==> src/rtl/ps2_host_tx.sv <==
// PS/2 host-to-device command transmitter. It shares the open-drain clock and data
// lines with the receive path and drives them only through the low-active *_oe outputs.
module ps2_host_tx #(
  parameter int unsigned INHIBIT_CYCLES = 5000,
  parameter int unsigned TIMEOUT_CYCLES = 750000
) (
  input  logic       sys_clk,
  input  logic       rst,
  input  logic [7:0] tx_data,
  input  logic       tx_valid,
  output logic       tx_ready,
  output logic       tx_done,
  output logic       tx_err,
  output logic       busy,
  input  logic       ps2_clk,
  input  logic       ps2_data,
  output logic       ps2_clk_oe,
  output logic       ps2_data_oe
);

  localparam int unsigned IW = (INHIBIT_CYCLES > 1) ? $clog2(INHIBIT_CYCLES) : 1;
  localparam int unsigned TW = $clog2(TIMEOUT_CYCLES + 1);
  localparam logic [IW-1:0] INH_LAST = IW'(INHIBIT_CYCLES - 1);
  localparam logic [TW-1:0] TMO_LAST = TW'(TIMEOUT_CYCLES - 1);

  typedef enum logic [2:0] {
    IDLE, INHIBIT, REQ, DATA, ACK, DONE, ERR
  } state_t;

  state_t        state_q, state_d;
  logic          clk_oe_q, clk_oe_d;
  logic          data_oe_q, data_oe_d;
  logic [8:0]    sh_q, sh_d;
  logic [3:0]    bit_cnt_q, bit_cnt_d;
  logic [IW-1:0] inh_cnt_q, inh_cnt_d;
  logic [TW-1:0] timer_q, timer_d;
  logic          clk_s1_q, clk_s1_d;
  logic          clk_s2_q, clk_s2_d;
  logic          clk_prev_q, clk_prev_d;
  logic          data_s1_q, data_s1_d;
  logic          data_s2_q, data_s2_d;
  logic          fall;

  always_comb begin
    clk_s1_d   = ps2_clk;
    clk_s2_d   = clk_s1_q;
    clk_prev_d = clk_s2_q;
    data_s1_d  = ps2_data;
    data_s2_d  = data_s1_q;
  end

  assign fall = clk_prev_q & ~clk_s2_q;

  always_comb begin
    state_d   = state_q;
    clk_oe_d  = clk_oe_q;
    data_oe_d = data_oe_q;
    sh_d      = sh_q;
    bit_cnt_d = bit_cnt_q;
    inh_cnt_d = inh_cnt_q;
    timer_d   = timer_q;
    unique case (state_q)
      IDLE: begin
        clk_oe_d  = 1'b0;
        data_oe_d = 1'b0;
        if (tx_valid) begin
          sh_d      = {~^tx_data, tx_data};
          clk_oe_d  = 1'b1;
          inh_cnt_d = '0;
          state_d   = INHIBIT;
        end
      end
      INHIBIT: begin
        if (inh_cnt_q == INH_LAST) begin
          clk_oe_d  = 1'b0;
          data_oe_d = 1'b1;
          timer_d   = '0;
          state_d   = REQ;
        end else begin
          inh_cnt_d = inh_cnt_q + 1'b1;
        end
      end
      REQ, DATA, ACK: begin
        // A fall in the same cycle as timeout expiry wins over the timeout.
        if (fall) begin
          timer_d = '0;
          if (state_q == ACK) begin
            state_d = data_s2_q ? ERR : DONE;
          end else if (state_q == DATA && bit_cnt_q == 4'd9) begin
            data_oe_d = 1'b0;
            state_d   = ACK;
          end else begin
            data_oe_d = ~sh_q[0];
            sh_d      = {1'b1, sh_q[8:1]};
            bit_cnt_d = (state_q == REQ) ? 4'd1 : bit_cnt_q + 1'b1;
            state_d   = DATA;
          end
        end else if (timer_q == TMO_LAST) begin
          clk_oe_d  = 1'b0;
          data_oe_d = 1'b0;
          state_d   = ERR;
        end else begin
          timer_d = timer_q + 1'b1;
        end
      end
      DONE: begin
        state_d = IDLE;
      end
      ERR: begin
        clk_oe_d  = 1'b0;
        data_oe_d = 1'b0;
        state_d   = IDLE;
      end
      default: begin
        clk_oe_d  = 1'b0;
        data_oe_d = 1'b0;
        state_d   = IDLE;
      end
    endcase
  end

  always_ff @(posedge sys_clk) begin
    if (rst) begin
      state_q    <= IDLE;
      clk_oe_q   <= 1'b0;
      data_oe_q  <= 1'b0;
      sh_q       <= '0;
      bit_cnt_q  <= '0;
      inh_cnt_q  <= '0;
      timer_q    <= '0;
      clk_s1_q   <= 1'b1;
      clk_s2_q   <= 1'b1;
      clk_prev_q <= 1'b1;
      data_s1_q  <= 1'b1;
      data_s2_q  <= 1'b1;
    end else begin
      state_q    <= state_d;
      clk_oe_q   <= clk_oe_d;
      data_oe_q  <= data_oe_d;
      sh_q       <= sh_d;
      bit_cnt_q  <= bit_cnt_d;
      inh_cnt_q  <= inh_cnt_d;
      timer_q    <= timer_d;
      clk_s1_q   <= clk_s1_d;
      clk_s2_q   <= clk_s2_d;
      clk_prev_q <= clk_prev_d;
      data_s1_q  <= data_s1_d;
      data_s2_q  <= data_s2_d;
    end
  end

  assign tx_ready    = (state_q == IDLE) & ~rst;
  assign busy        = (state_q != IDLE);
  assign tx_done     = (state_q == DONE);
  assign tx_err      = (state_q == ERR);
  assign ps2_clk_oe  = clk_oe_q;
  assign ps2_data_oe = data_oe_q;

endmodule

==> config.mk <==
export PLATFORM = ihp-sg13g2
export DESIGN_NAME = ps2_host_tx
export DESIGN_NICKNAME = d
export VERILOG_FILES = /design/src/rtl/ps2_host_tx.sv
export SDC_FILE = /design/constraint.sdc
export NUM_CORES = 1
export LEC_CHECK = 0
export ABC_AREA = 1
export BUFFER_PORTS_ARGS = -buffer_cell sg13g2_buf_4
export CELL_PAD_IN_SITES_DETAIL_PLACEMENT = 2
export CELL_PAD_IN_SITES_GLOBAL_PLACEMENT = 2
export CORE_UTILIZATION = 36
export DETAILED_ROUTE_END_ITERATION = 7
export PLACE_DENSITY_LB_ADDON = 0.1
export SYNTH_ARGS = -nofsm -noshare
export SYNTH_HDL_FRONTEND = slang
export SYNTH_SLANG_ARGS = --single-unit
==> constraint.sdc <==
create_clock -name sys_clk -period 1.3 [get_ports sys_clk]
set_input_delay 0.26 -clock sys_clk [delete_from_list [all_inputs] [get_ports sys_clk]]
set_output_delay 0.26 -clock sys_clk [all_outputs]
set_load 0.1 [all_outputs]
==> results of run 1 <==
-- worst max-delay path: cells and delay by family (launching register included) --
| kind | cells | cell delay (ns) |
|---|---|---|
| buffers and inverters | 3 | 0.19 |
| and+or+nand+nor | 8 | 0.82 |
| AOI/OAI and AO/OA | 1 | 0.12 |
| DFF | 1 | 0.20 |
-- cells in the mapped netlist, drive strengths merged, types with 4 or more instances --
cell type / n / area (sq um)
o21ai: 22 / 199.6
a21oi: 51 / 479.0
xnor2: 4 / 58.06
and3: 5 / 63.50
nand2: 44 / 341.1
dfrbpq: 56 / 2743
nand4: 9 / 97.98
nand2b: 10 / 90.72
inv: 46 / 255.8
nor3: 35 / 339.3
nand3: 13 / 117.9
buf: 9 / 87.09
nor2b: 16 / 145.2
nor2: 41 / 315.7
-- repair_timing --
action,CTS,global route
endpoints found under the setup margin,35,53
pin swaps,16,40
gates resized for setup,33,98
setup buffers,15,27
-- registers in the layout, indices dropped and copies added (netlist names) --
signal       cells
clk_s1_q         1
state_q          3
clk_prev_d       1
ps2_clk_oe       1
timer_q         20
inh_cnt_q       13
bit_cnt_q        4
data_s1_q        1
sh_q             9
ps2_data_oe      1
clk_prev_q       1
data_s2_q        1
-- power by group --
group          switching, mW  internal [mW]
logic                   1.46           1.25
clock network          0.386          0.256
registers             0.0771           2.57
-- worst min path at each step --
stage / to / slack (ns) / startpoint / cells past startpoint
floorplan: clk_prev_d / 0.25 / clk_s1_q / 1
global placement: data_s2_q / 0.26 / data_s1_q / 1
detailed placement: clk_prev_d / 0.27 / clk_s1_q / 1
CTS: clk_s1_q / 0.17 / ps2_clk / 2
global route: clk_s1_q / 0.15 / ps2_clk / 2
finish: clk_s1_q / 0.18 / ps2_clk / 2
-- per-layer routing --
metal	track usage, %	vias up	share of wire, %
Metal1	-	1652	-
Metal2	19.46	1480	61
Metal3	10.35	40	36
Metal4	0	0	2.0
Metal5	0	-	0
-- through the flow --
step                      area [sq um]  instances  util, %
after floorplan                   5859        426        -
after global placement            6858        538    46.32
after detailed placement          6858        538    46.32
after CTS                         7276        562    49.14
after global routing              7922        583    53.50
final                             7922        583    53.50
-- cell families (layout without fill, tap and decap cells) --
logic type	count (synthesis)	count (layout)	synth area share [%]
xor+xnor	6	6	1.597
buf+inv	55	212	6.288
flops	56	56	50.30
simple gates	176	176	28.31
other cells	1	56	0.1331
compound gates	77	77	13.37
-- area by class of cell --
type | instances | area [sq um] | share of cell area (%)
Clock buffer | 9 | 130.6 | 1.649
Inverter | 46 | 286.7 | 3.619
Multi-Input combinational cell | 259 | 2716 | 34.29
Sequential cell | 56 | 2771 | 34.97
Tie cell | 56 | 406.4 | 5.131
Timing Repair Buffer | 157 | 1611 | 20.34
==> results.md, run 1 <==
- Yosys warnings: 1
- Fin worst setup slack: -0.1487 ns
- Slew headroom: roughly nine tenths
- DIE WIDTH: 158.1 um
- Commonest non-fill, non-tap cell in the layout: buf_1
- Die height: 158.1 um
- Final Hold Fails: 0
- Critical path startpoint category: flop
- # diodes: 0
- R2R Path Start: inh_cnt_q[4]
- Most common flop cell mapped by yosys: dfrbpq_1
- Via density: ~5.4
- # rows: 32
- Critical path type: flop to flop
- Worst min-delay path class: input pin to flop
- Critical Path AT: around 1.6 ns
- Gr ovfl total: 0
- Routed wire length: 14800 um
- Vias in the first global route: approximately 3300
- Area growth syn-to-layout: 45.24%
- Dpl ws: -0.1054 ns
- Reg2reg setup slack: -0.15 ns
- Pin count of the biggest net entering global routing: 9
- Mapped Cells: ~370
- Routed wl Metal3: roughly 5400 um
- Hold WS: ~0.18 ns
- Clk sink count: 56
- Minimum clock period: 1.449 ns
- Core region area: approximately 15000 sq um
- FF+latch count, synth: 56
- DRC violations left: 0
- Sequential share of the synthesized area: approximately half
- CP cell instances: inv_2 -> nand4_1 -> nor3_1 -> nand3_1 -> nand2_2 -> inv_2 -> a21oi_2 -> buf_2 -> nand2_2 -> nor2_1 -> nor2_1 -> nor3_2
- Total power: 5.990 mW
- Post-Syn Area: about 5500 sq um
- Initial antenna violation count: 0
- FF-to-FF path depth: 12
- Worst Setup SP: inh_cnt_q[4]
- Max-fanout violation count: 0
- IR drop worst, VDD: between 10000 and 15000 uV
- Most frequent cells in the layout: buf_1 (105), tiehi (56), dfrbpq_1 (41)
- Global-route wire length before repair: approximately 21000 um
- DRT antenna net count: 0
- Die ar.: 24990 sq um
- Tap cell count: 0
- Critical Path End: timer_q[3]
- CP max FO: 5
- Pwr/cell area: 756.1 nW/um^2
- Yosys cell types: 28
- Routability Congestion: between 0.4 and 0.5
- Outcome: finished with violations
- I/O pin total: 19
- CTS root buffer: buf_4
- Max cap viols: 0
- GR Util All Layers: 7.195%
- Least-Margin Pin Slew: ~0.21 ns
- Clock Skew: between 0.009 and 0.01 ns
- NumNets Final: approximately 600
- Port Buffers: 18
- Hold-fix buffers, CTS: 0
- Hpwl dp: about 9700 um
- Critical R2R Capture: timer_q[3]
- Total CTS buffers: 9
- Initial core utilization: approximately 37%
- Worst-Skew Late Latency: ~0.24 ns
- CTS max path bufs: 2
- RSZ-0062 raised after global routing: yes
- Worst path slowest cell: dfrbpq_2
- Fin crit share: 111.4%
- Average wire per standard cell: ~25 um
- CTS tree: built
- Metal4 WL: just over 300 um
- # setup viols final: 35
- Max-slew violations: 0
- Share of post-route cells with drive strength above 1: between 20 and 30%
- Failing checks: negative setup slack
- Clock slew at reported path FFs: ~0.060 ns
- Syn_area_per_cell: roughly 15 sq um
- Layout fillers: around 960
- FMAX: 0.6903 GHz
- Required time worst endpoint: approximately 1.4 ns
- Setup TNS: -2.894 ns
- Vias: roughly 3200
- DRT Pass-1 Iters: 4
- Initial drt markers: ~120
- H-tree depth: 3
- Metal2 wire length: ~9000 um
- Pleak: between 400 and 500 nW
- Worst path max stage delay: around 0.2 ns
- Worst Setup End Kind: flop
Note: power is estimated with default switching activity, not from simulation.
==> run 2: changes to the inputs <==
--- a/config.mk
+++ b/config.mk
@@ -10,8 +10,9 @@
 export CELL_PAD_IN_SITES_DETAIL_PLACEMENT = 2
 export CELL_PAD_IN_SITES_GLOBAL_PLACEMENT = 2
 export CORE_UTILIZATION = 36
+export CTS_BUF_LIST = sg13g2_buf_4 sg13g2_buf_8
 export DETAILED_ROUTE_END_ITERATION = 7
-export PLACE_DENSITY_LB_ADDON = 0.1
+export PLACE_DENSITY = 0.8
 export SYNTH_ARGS = -nofsm -noshare
 export SYNTH_HDL_FRONTEND = slang
 export SYNTH_SLANG_ARGS = --single-unit
==> results.md, run 2 (synthesis results as in run 1) <==
- Die height: 158.1 um (unchanged)
- FMAX: 0.5981 GHz (-13%)
- RSZ-0062 raised after global routing: yes
- Reg2reg setup slack: -0.37 ns (-0.22 ns)
- FF-to-FF path depth: 13 (+1)
- Metal4 WL: 511 um (+69%)
- Cell area after layout: 8121 sq um (+2.5%)
- Worst Setup End Kind: flop
- Share of post-route cells with drive strength above 1: 34.12% (+4.4 points)
- Layout fillers: 935 (-2.7%)
- Combinational share of power: 46.5% (+1.4 points)
- Worst-Skew Late Latency: 0.25 ns (about the same)
- Max-slew violations: 0 (unchanged)
- # diodes: 0 (unchanged)
- Top layer in use: Metal4
- Commonest non-fill, non-tap cell in the layout: buf_1
- Worst Setup SP: inh_cnt_q[1]
- Core region area: 14810 sq um (unchanged)
- Initial core utilization: 36.84% (unchanged)
- Max-fanout violation count: 0 (unchanged)
- Routed wire length: 17990 um (+22%)
- Most used cell, CP: nand2_2
- IR drop worst, VDD: 14090 uV (+32%)
- CTS tree: built
- Critical Path AT: 1.80 ns (+0.23 ns)
- Worst hold start: ps2_clk
- Final core occ: 54.85% (+1.3 points)
- DRC violations left: 0 (unchanged)
- Total CTS buffers: 9 (unchanged)
- Fin worst setup slack: -0.3720 ns (-0.2233 ns)
- Routability Congestion: 0.4915 (+3.4%)
- Worst path slowest cell: dfrbpq_1
- Slew headroom: 90.14% (-1.4 points)
- NumNets Final: 607 (+1.5%)
- Minimum clock period: 1.672 ns (+0.2233 ns)
- Port Buffers: 18 (unchanged)
- DIE WIDTH: 158.1 um (unchanged)
- Placement Cell Area: 6670 sq um (-2.8%)
- Required time worst endpoint: 1.43 ns (about the same)
- Pin count of the biggest net entering global routing: 9 (unchanged)
- Clock Skew: 0.01301 ns (+0.003735 ns)
- CTS max path bufs: 2 (unchanged)
- Sw Share: 33.24% (+1.2 points)
- Metal2 wire length: 10670 um (+17%)
- Flop pwr share: 42.9% (-1.2 points)
- Clock slew at reported path FFs: 0.06 ns (about the same)
- Worst path max stage delay: 0.21 ns (about the same)
- Vias in the first global route: 3445 (+3.4%)
- Critical path type: flop to flop
- GR Util All Layers: 7.981% (+0.79 points)
- DRT Pass-1 Iters: 4 (unchanged)
- DRT antenna net count: 0 (unchanged)
- Initial drt markers: 203 (+66%)
- Critical Path End: timer_q[14]
- CTS root buffer: buf_4
- Footprint of the multi-input gates: 2765 sq um (+1.8%)
- Hpwl dp: 9448 um (-2.3%)
- I/O pin total: 19 (unchanged)
- Area growth syn-to-layout: 48.90%
- Pwr/cell area: 763.4 nW/um^2 (+0.96%)
- Hold-fix buffers, CTS: 0 (unchanged)
- CP cell instances: nand3_1 -> buf_4 -> inv_1 -> nand3_1 -> nand2_2 -> buf_2 -> nand2_2 -> buf_1 -> nor2b_2 -> nand2b_1 -> nand2_2 -> nand2_2 -> nor2b_1
- Max cap viols: 0 (unchanged)
- Tap cell count: 0 (unchanged)
- Outcome: finished with violations
- Pleak: 457.0 nW (-0.96%)
- # setup viols final: 47 (+34%)
- Final Hold Fails: 0 (unchanged)
- Fin crit share: 128.6% (+17 points)
- CP max FO: 5 (unchanged)
- Failing checks: negative setup slack
- Critical path startpoint category: flop
- Average wire per standard cell: 30.40 um (+20%)
- Register area: 2772 sq um (about the same)
- Max reg flops: 20 (unchanged)
- Gr ovfl total: 0 (unchanged)
- Reg with most FFs: timer_q
- Routed wl Metal3: 6808 um (+26%)
- Initial antenna violation count: 0 (unchanged)
- Worst min-delay path class: input pin to flop
- H-tree depth: 3 (unchanged)
- Vias: 3419 (+7.8%)
- Most frequent cells in the layout: buf_1 (105), tiehi (56), dfrbpq_1 (40)
- Largest registers: timer_q x20, inh_cnt_q x13, sh_q x9
- # rows: 32 (unchanged)
- Via density: 5.775 (+6.1%)
- Psw: 2.061 mW (+7.3%)
- Clk sink count: 56 (unchanged)
- Global-route wire length before repair: 22640 um (+9.5%)
- Critical R2R Capture: timer_q[14]
- Internal power: 4.139 mW (+1.7%)
- Clk network pwr share: 10.6% (about the same)
- Die ar.: 24990 sq um (unchanged)
- Least-Margin Pin Slew: 0.2472 ns (+0.03399 ns)
- R2R Path Start: inh_cnt_q[1]
[run 2: changes by cell type in the layout (fill, tap and decap cells not counted), moves of 3 or more]
cell and delta:
nand2_1 -8, nand2_2 +8, nor2_1 -8, nor2_2 +8, buf_8 +6, inv_1 -4
buf_2 +3, inv_2 +3
[run 2: cell type report]
type                    instances  area share (%)
repair buffers                166           21.54
multi-input cells             259           34.05
inverters                      46           3.664
flip-flops and latches         56           34.14
clock buffers                   9           1.609
tie cells                      56           5.004
[run 2: layer usage]
layer / global-route usage [%] / vias up
Metal5: 0 / -
Metal3: 10.63 / 72
Metal2: 22.37 / 1676
Metal1: - / 1671
Metal4: 0.2932 / 0
[run 2: per-stage QoR]
stage	cells	hold WS, ns	power [mW]	TNS (ns)	setup slack [ns]
2_1_floorplan	426	0.2526	3.693	-0.5221	-0.1636
3_3_place_gp	516	0.2591	4.276	-0.2439	-0.07611
3_5_place_dp	516	0.2683	4.353	-1.513	-0.1718
4_1_cts	561	0.1673	5.253	-1.308	-0.1144
5_1_grt	592	0.1604	6.489	-14.25	-0.5119
6_report	592	0.1811	6.200	-8.529	-0.3720
[run 2: worst max-delay path, delay by kind of cell, from the launching register on]
kind                   cells  cell delay, ns
buffers and inverters      4            0.42
flip-flops                 1            0.21
AND/OR/NAND/NOR            9            0.92
[run 2: how the worst min path moves through the flow]
stage | end | slack (ns) | cells past startpoint
after floorplan | clk_prev_d | 0.25 | 1
after global placement | clk_prev_d | 0.26 | 1
after detailed placement | clk_prev_d | 0.27 | 1
after CTS | data_s1_q | 0.17 | 2
after global routing | clk_s1_q | 0.16 | 2
final | clk_s1_q | 0.18 | 2
[run 2: power groups by stage]
stage	Sequential [mW]	Combinational, mW	Clock, mW
after floorplan	2.70	0.991	0
after global routing	2.66	3.09	0.739
final	2.66	2.89	0.657
after detailed placement	2.67	1.69	0
after global placement	2.66	1.62	0
after CTS	2.64	1.96	0.660
[run 2: repair_timing]
action	4_1_cts	5_1_grt
setup buffers	38	44
pin swaps	29	53
gates resized for setup	81	88
setup endpoints to repair	35	52
